### src/rtl/hazard_pkg.sv
// Shared types and widths for the pipeline hazard controller.
// Latency: n/a (declarations only).
// Backpressure: n/a.
package hazard_pkg;

  // Register-file address width (32 architectural registers, x0 hard-wired to zero).
  localparam int REG_ADDR_W = 5;

  // Width of the performance counters; they wrap modulo 2^PERF_CNT_W.
  localparam int PERF_CNT_W = 32;

  // Width of the memory-wait cycle counter; it saturates rather than wraps.
  localparam int WAIT_CNT_W = 16;

  // Controller states.
  //   RUN      : normal flow, hazards handled cycle by cycle.
  //   MEM_WAIT : data memory has been stalling the MEM stage.
  //   ERROR    : memory stall exceeded the timeout; only reset leaves it.
  typedef enum logic [1:0] {
    RUN      = 2'd0,
    MEM_WAIT = 2'd1,
    ERROR    = 2'd2
  } hazard_state_e;

  // Saturating increment for the wait counter.
  function automatic logic [WAIT_CNT_W-1:0] sat_inc(input logic [WAIT_CNT_W-1:0] val);
    logic [WAIT_CNT_W-1:0] res;
    res = val;
    if (val != {WAIT_CNT_W{1'b1}}) begin
      res = val + {{(WAIT_CNT_W-1){1'b0}}, 1'b1};
    end
    return res;
  endfunction

endpackage

### src/rtl/hazard_load_use_detect.sv
// Load-use comparator: flags an ID instruction that reads the register a load in EX writes.
// Latency: purely combinational, zero cycles.
// Backpressure: none; the result is consumed by the hazard FSM in the same cycle.
//
// Ports:
//   rs1_id, rs2_id   : source registers of the ID instruction
//   use_rs1, use_rs2 : ID instruction actually reads rs1 / rs2
//   rd_ex            : destination register of the EX instruction
//   mem_read_ex      : EX instruction is a load
//   load_use         : a one-bubble stall is needed
module hazard_load_use_detect
  import hazard_pkg::*;
(
  input  logic [REG_ADDR_W-1:0] rs1_id,
  input  logic [REG_ADDR_W-1:0] rs2_id,
  input  logic                  use_rs1,
  input  logic                  use_rs2,
  input  logic [REG_ADDR_W-1:0] rd_ex,
  input  logic                  mem_read_ex,
  output logic                  load_use
);

  logic rd_nonzero;
  logic rs1_hit;
  logic rs2_hit;

  // x0 is never written, so a load targeting it cannot create a dependency.
  assign rd_nonzero = (rd_ex != '0);
  assign rs1_hit    = use_rs1 & (rs1_id == rd_ex);
  assign rs2_hit    = use_rs2 & (rs2_id == rd_ex);

  assign load_use   = mem_read_ex & rd_nonzero & (rs1_hit | rs2_hit);

endmodule

### src/rtl/pipeline_hazard_ctrl.sv
// Pipeline hazard controller: stall/flush generation for load-use, taken branches and slow data memory.
// Latency: stall/flush outputs are combinational from state and current inputs; memError_Out follows the state register.
// Backpressure: memory wait stalls IF..MEM and bubbles WB; a memory stall that outlives MEM_TIMEOUT freezes the pipe in ERROR until rst.
//
// Optional feature: define HAZARD_PERF_CNT_EN to build the stall/flush performance counters;
// otherwise stallCount_Out / flushCount_Out are constant 0 and no counter flops exist.
//
// Ports:
//   clk, rst                  : clock (rising edge) and asynchronous active-high reset
//   rs1_Id_In, rs2_Id_In      : ID-stage source registers; useRs1_Id_In/useRs2_Id_In qualify them
//   rd_Ex_In, memRead_Ex_In   : EX-stage destination and "is a load" flag
//   branchTaken_Ex_In         : taken branch/jump resolved in EX
//   dMemReq_Mem_In            : MEM-stage data access active
//   dMemReady_Mem_In          : data memory completes the access this cycle
//   stall_*_Out               : hold PC, IF/ID, ID/EX, EX/MEM
//   flush_*_Out               : bubble into IF/ID, ID/EX, MEM/WB
//   memError_Out              : sticky memory-timeout flag
//   stallCount_Out            : cycles with stall_IF_Out high
//   flushCount_Out            : cycles with flush_ID_Out or flush_EX_Out high
module pipeline_hazard_ctrl
  import hazard_pkg::*;
#(
  parameter int MEM_TIMEOUT = 16
) (
  input  logic                  clk,
  input  logic                  rst,
  input  logic [REG_ADDR_W-1:0] rs1_Id_In,
  input  logic [REG_ADDR_W-1:0] rs2_Id_In,
  input  logic                  useRs1_Id_In,
  input  logic                  useRs2_Id_In,
  input  logic [REG_ADDR_W-1:0] rd_Ex_In,
  input  logic                  memRead_Ex_In,
  input  logic                  branchTaken_Ex_In,
  input  logic                  dMemReq_Mem_In,
  input  logic                  dMemReady_Mem_In,
  output logic                  stall_IF_Out,
  output logic                  stall_ID_Out,
  output logic                  stall_EX_Out,
  output logic                  stall_MEM_Out,
  output logic                  flush_ID_Out,
  output logic                  flush_EX_Out,
  output logic                  flush_WB_Out,
  output logic                  memError_Out,
  output logic [PERF_CNT_W-1:0] stallCount_Out,
  output logic [PERF_CNT_W-1:0] flushCount_Out
);

  // The cycle that takes the FSM from RUN into MEM_WAIT is itself a wait cycle,
  // and waitCnt is cleared on that entry. The MEM_WAIT cycle whose increment
  // brings waitCnt to MEM_TIMEOUT-1 is therefore the MEM_TIMEOUT-th consecutive
  // wait cycle; if memory is still not ready there, the next state is ERROR.
  localparam logic [31:0] LAST_WAIT = 32'(MEM_TIMEOUT - 1);

  hazard_state_e         state;
  hazard_state_e         state_nxt;
  logic [WAIT_CNT_W-1:0] wait_cnt;
  logic [WAIT_CNT_W-1:0] wait_cnt_nxt;
  logic [WAIT_CNT_W-1:0] wait_cnt_inc;
  logic                  timeout_hit;

  logic                  load_use;
  logic                  mem_wait;

  logic                  stall_if_c;
  logic                  stall_id_c;
  logic                  stall_ex_c;
  logic                  stall_mem_c;
  logic                  flush_id_c;
  logic                  flush_ex_c;
  logic                  flush_wb_c;

  // --------------------------------------------------------------------------
  // Hazard conditions
  // --------------------------------------------------------------------------
  hazard_load_use_detect u_load_use (
    .rs1_id      (rs1_Id_In),
    .rs2_id      (rs2_Id_In),
    .use_rs1     (useRs1_Id_In),
    .use_rs2     (useRs2_Id_In),
    .rd_ex       (rd_Ex_In),
    .mem_read_ex (memRead_Ex_In),
    .load_use    (load_use)
  );

  assign mem_wait     = dMemReq_Mem_In & ~dMemReady_Mem_In;
  assign wait_cnt_inc = sat_inc(wait_cnt);
  assign timeout_hit  = ({{(32-WAIT_CNT_W){1'b0}}, wait_cnt_inc} >= LAST_WAIT);

  // --------------------------------------------------------------------------
  // State register
  // --------------------------------------------------------------------------
  always_ff @(posedge clk or posedge rst) begin
    if (rst) begin
      state    <= RUN;
      wait_cnt <= '0;
    end else begin
      state    <= state_nxt;
      wait_cnt <= wait_cnt_nxt;
    end
  end

  // --------------------------------------------------------------------------
  // Next state and stall/flush decode
  // --------------------------------------------------------------------------
  always_comb begin
    state_nxt    = state;
    wait_cnt_nxt = wait_cnt;
    stall_if_c   = 1'b0;
    stall_id_c   = 1'b0;
    stall_ex_c   = 1'b0;
    stall_mem_c  = 1'b0;
    flush_id_c   = 1'b0;
    flush_ex_c   = 1'b0;
    flush_wb_c   = 1'b0;

    unique case (state)
      RUN: begin
        if (mem_wait) begin
          state_nxt    = MEM_WAIT;
          wait_cnt_nxt = '0;
        end
      end
      MEM_WAIT: begin
        if (!mem_wait) begin
          // Ready (or request dropped) wins even in the last allowed cycle.
          state_nxt = RUN;
        end else begin
          wait_cnt_nxt = wait_cnt_inc;
          if (timeout_hit) begin
            state_nxt = ERROR;
          end
        end
      end
      ERROR: begin
        state_nxt = ERROR;
      end
      default: begin
        state_nxt    = RUN;
        wait_cnt_nxt = '0;
      end
    endcase

    // Output priority: ERROR freeze, then memory wait, then taken branch
    // (which squashes the dependent instruction, so no load-use bubble is
    // needed), then load-use. RUN and MEM_WAIT decode identically, so the
    // ready cycle of a memory wait services a pending branch/load-use.
    if (state == ERROR || mem_wait) begin
      stall_if_c  = 1'b1;
      stall_id_c  = 1'b1;
      stall_ex_c  = 1'b1;
      stall_mem_c = 1'b1;
      flush_wb_c  = 1'b1;
    end else if (branchTaken_Ex_In) begin
      flush_id_c  = 1'b1;
      flush_ex_c  = 1'b1;
    end else if (load_use) begin
      stall_if_c  = 1'b1;
      stall_id_c  = 1'b1;
      flush_ex_c  = 1'b1;
    end
  end

  // Outputs are forced low for as long as rst is held, independent of inputs.
  assign stall_IF_Out  = stall_if_c  & ~rst;
  assign stall_ID_Out  = stall_id_c  & ~rst;
  assign stall_EX_Out  = stall_ex_c  & ~rst;
  assign stall_MEM_Out = stall_mem_c & ~rst;
  assign flush_ID_Out  = flush_id_c  & ~rst;
  assign flush_EX_Out  = flush_ex_c  & ~rst;
  assign flush_WB_Out  = flush_wb_c  & ~rst;
  assign memError_Out  = (state == ERROR) & ~rst;

  // --------------------------------------------------------------------------
  // Performance counters
  // --------------------------------------------------------------------------
`ifdef HAZARD_PERF_CNT_EN
  localparam logic [PERF_CNT_W-1:0] CNT_ONE = {{(PERF_CNT_W-1){1'b0}}, 1'b1};

  logic [PERF_CNT_W-1:0] stall_cnt;
  logic [PERF_CNT_W-1:0] flush_cnt;

  always_ff @(posedge clk or posedge rst) begin
    if (rst) begin
      stall_cnt <= '0;
      flush_cnt <= '0;
    end else begin
      if (stall_IF_Out) begin
        stall_cnt <= stall_cnt + CNT_ONE;
      end
      if (flush_ID_Out || flush_EX_Out) begin
        flush_cnt <= flush_cnt + CNT_ONE;
      end
    end
  end

  assign stallCount_Out = stall_cnt;
  assign flushCount_Out = flush_cnt;
`else
  assign stallCount_Out = '0;
  assign flushCount_Out = '0;
`endif

endmodule

### config.mk
export PLATFORM = ihp-sg13g2
export DESIGN_NAME = pipeline_hazard_ctrl
export DESIGN_NICKNAME = d
export VERILOG_FILES = /design/src/rtl/hazard_pkg.sv /design/src/rtl/hazard_load_use_detect.sv /design/src/rtl/pipeline_hazard_ctrl.sv
export SDC_FILE = /design/constraint.sdc
export NUM_CORES = 1
export LEC_CHECK = 0
export ABC_CLOCK_PERIOD_IN_PS = 2300
export BUFFER_PORTS_ARGS = -buffer_cell sg13g2_buf_2
export CORE_UTILIZATION = 35
export CTS_BUF_LIST = sg13g2_buf_4 sg13g2_buf_8
export CTS_CLUSTER_DIAMETER = 30
export DETAILED_ROUTE_END_ITERATION = 12
export GPL_ROUTABILITY_DRIVEN = 0
export PLACE_DENSITY = 0.73
export SETUP_SLACK_MARGIN = 0.5
export SLEW_MARGIN = 0
export SYNTH_ARGS = -nofsm -noshare
export SYNTH_HDL_FRONTEND = slang
export SYNTH_SLANG_ARGS = --single-unit
### constraint.sdc
create_clock -name clk -period 2.3 [get_ports clk]
set_input_delay 0.115 -clock clk [delete_from_list [all_inputs] [get_ports clk]]
set_output_delay 0.115 -clock clk [all_outputs]
set_load 0.005 [all_outputs]
==> flow_summary.yaml <==
outcome:
  status: "finished clean"
place:
  post_dp_cell_area_um2: 3108
  io_buffers: 30
  pre_cts_slack_ns: 0.9682
  dp_hpwl_um: 5551
synthesis:
  ys_ff_latch: 18
  synthTopCellsByArea: "dfrbpq_1 31%, buf_1 17%, nand4_1 5.3%"
  yosysMostFrequentCell: "buf_1"
  synth.yosys.seq_area_share: 0.3053
  netlist_instances: 232
  synth_top_cells_by_count: "67 x buf_1, 18 x dfrbpq_1, 14 x nand2_1, 14 x nand3_1, 14 x nand4_1"
  dominantRegCellSynth: "dfrbpq_1"
  yosysWarnings: 1
  ys_types: 32
  netlist_area_um2: 2889
  synth_area_per_cell_um2: 12.45
  yosys.area.top_type_share: 0.3053
  yosys.area.top_type: "dfrbpq_1"
timing:
  drv_fanout: 0
  slew_headroom: 0.8991
  finalCritPeriodShare: 0.5901
  finalHoldViolCount: 0
  clock-skew-final_ns: 0.002629
  fin_ws_ns: 0.9427
  timing_worst_slew_pin_value_ns: 0.2529
  tns_ns: 0
  setup_viol: 0
  min_period_ns: 1.357
  fmax_mhz: 736.8
  rsz0062_at_grt: "false"
  slew_violations: 0
critical_path:
  worst-path-buf-inv: 1
  cp_max_fo: 7
  cp-end-kind: "flip-flop"
  slowest_stage: "and4_1"
  crit_required_ns: 2.37
  cp_top_family: "simple AND/OR/NAND/NOR gates"
  slowest_delay_ns: 0.25
  path_common_cell: "and4_1"
  cp_cell_sequence: "and4_1 -> and4_1 -> nand4_1 -> buf_1 -> nand3_1"
  start_kind: "flip-flop"
  r2r_slack_ns: 0.94
  critPathKind: "reg2reg"
  critPathArrivalTime_ns: 1.42
route:
  vias_per_cell: 5.416
  drc: 0
  first_iter_violations: 137
  wl_per_cell_um: 24.53
  drt_first_pass_iters: 4
  ant_nets: 0
  wirelength_um: 6599
  vias: 1457
floorplanning:
  num_rows: 23
  taps: 0
  die_area_um2: 15840
  pin_count: 95
  start_util: 0.3682
  core_um2: 7845
  die_x_um: 125.8
  die_height_um: 125.8
run:
  maxCapViolCount: 0
global_route:
  grt_overflow: 0
  grt_pass1_wl_um: 10300
  grt_max_degree: 9
  antenna_found_initial: 0
  grt_pass1_vias: 1589
  grt.total_usage: 0.05838
power_and_ir_drop:
  leakagePower_uw: 0.3003
  worst_ir_drop_vdd_v: 0.003909
  power.density_nw_per_um2: 206.6
cells_and_area:
  postLayoutCellArea_um2: 3192
  synthToLayoutAreaGrowth_pct: 10.49
  nets: 292
  n_antenna_cell: 0
  drive_gt1_frac: 0.1450
  fillers: 500
  final_util: 0.4068
clock_tree:
  ctsHtreeMaxLevel: 2
  hold_buffers: 0
  tritoncts.num_buffers: 5
  post-cts-setup-buffers: 0
  cts_resized: 0
  clk_latency_ns: 0.19
  cts_tree: "built"
  cts.sinks: 18
  cts.clk_slew.worst_paths_ns: 0.04
  cts_buffer_depth: 2
  clockRootBuffer: "buf_4"
min_path:
  worstHoldPathType: "in2async"
[state kept, by name (all words and copies together) (netlist names)]
signal    flops
wait_cnt     16
state         2
[layout make-up]
type	instances	area, um^2	area share
Inverter	13	72.58	0.02274
Tie cell	64	464.5	0.1455
Sequential cell	18	881.8	0.2763
Clock inverter	2	10.89	0.003411
Timing Repair Buffer	41	352.0	0.1103
Clock buffer	5	72.58	0.02274
Multi-Input combinational cell	126	1337	0.4190
[report_power, final]
group	switching [uW]	internal, uW
combinational	45.5	26.9
clock	72.9	82.4
sequential	3.35	428
total	122	537
[path summary, 6_finish.rpt]
| check | start | end | depth (start not counted) |
|---|---|---|---|
| min in group clk | dMemReady_Mem_In | state[0] | 4 |
| max in group asynchronous | rst | wait_cnt[7] | 3 |
| hold / removal | rst | state[1] | 2 |
| hold reg to reg | wait_cnt[13] | wait_cnt[13] | 2 |
| setup reg to reg | wait_cnt[0] | wait_cnt[1] | 5 |
| setup / recovery | wait_cnt[0] | wait_cnt[1] | 5 |
[kinds of logic (layout without fill, tap and decap cells)]
logic type,after synthesis,in the layout,share of synthesized area
DFF,18,18,0.3053
buffers and inverters,87,61,0.2293
AOI/OAI and AO/OA,26,26,0.09168
other,1,64,0.002513
muxes,1,1,0.006282
and+or+nand+nor,89,89,0.3147
xor gates and xnor gates,10,10,0.05025
[metrics by stage]
step	hold WS, ns	cells	total power (uW)
floorplan	0.2947	295	496.7
global placement	0.3336	262	501.3
detailed placement	0.3356	262	502.8
CTS	0.2365	269	658.6
global route	0.2470	269	687.2
finish	0.2392	269	659.5
[cells in the final DEF, fill, tap and decap left out, types with 5 or more instances in the layout]
cell type / instances
tielo: 64
buf_2: 30
dfrbpq_1: 18
inv_1: 14
nand2_1: 14
nand4_1: 14
nand3_1: 14
o21ai_1: 11
buf_1: 11
nor4_1: 10
a21oi_1: 8
xor2_1: 8
and4_1: 6
nor2_1: 6
buf_4: 5
[routing by layer]
| layer | wire, um | vias up | GRT usage |
|---|---|---|---|
| Metal5 | 0 | - | 0 |
| Metal3 | 3267 | 46 | 0.1017 |
| Metal4 | 230 | 0 | 0.002113 |
| Metal2 | 3100 | 644 | 0.1334 |
| Metal1 | - | 767 | - |
[worst reg2reg max path, stage by stage, from the launching register on]
cell	delay (ns)
dfrbpq_1	0.23
and4_1	0.23
and4_1	0.25
nand4_1	0.25
buf_1	0.20
nand3_1	0.08
(Power assumes the default switching activity.)
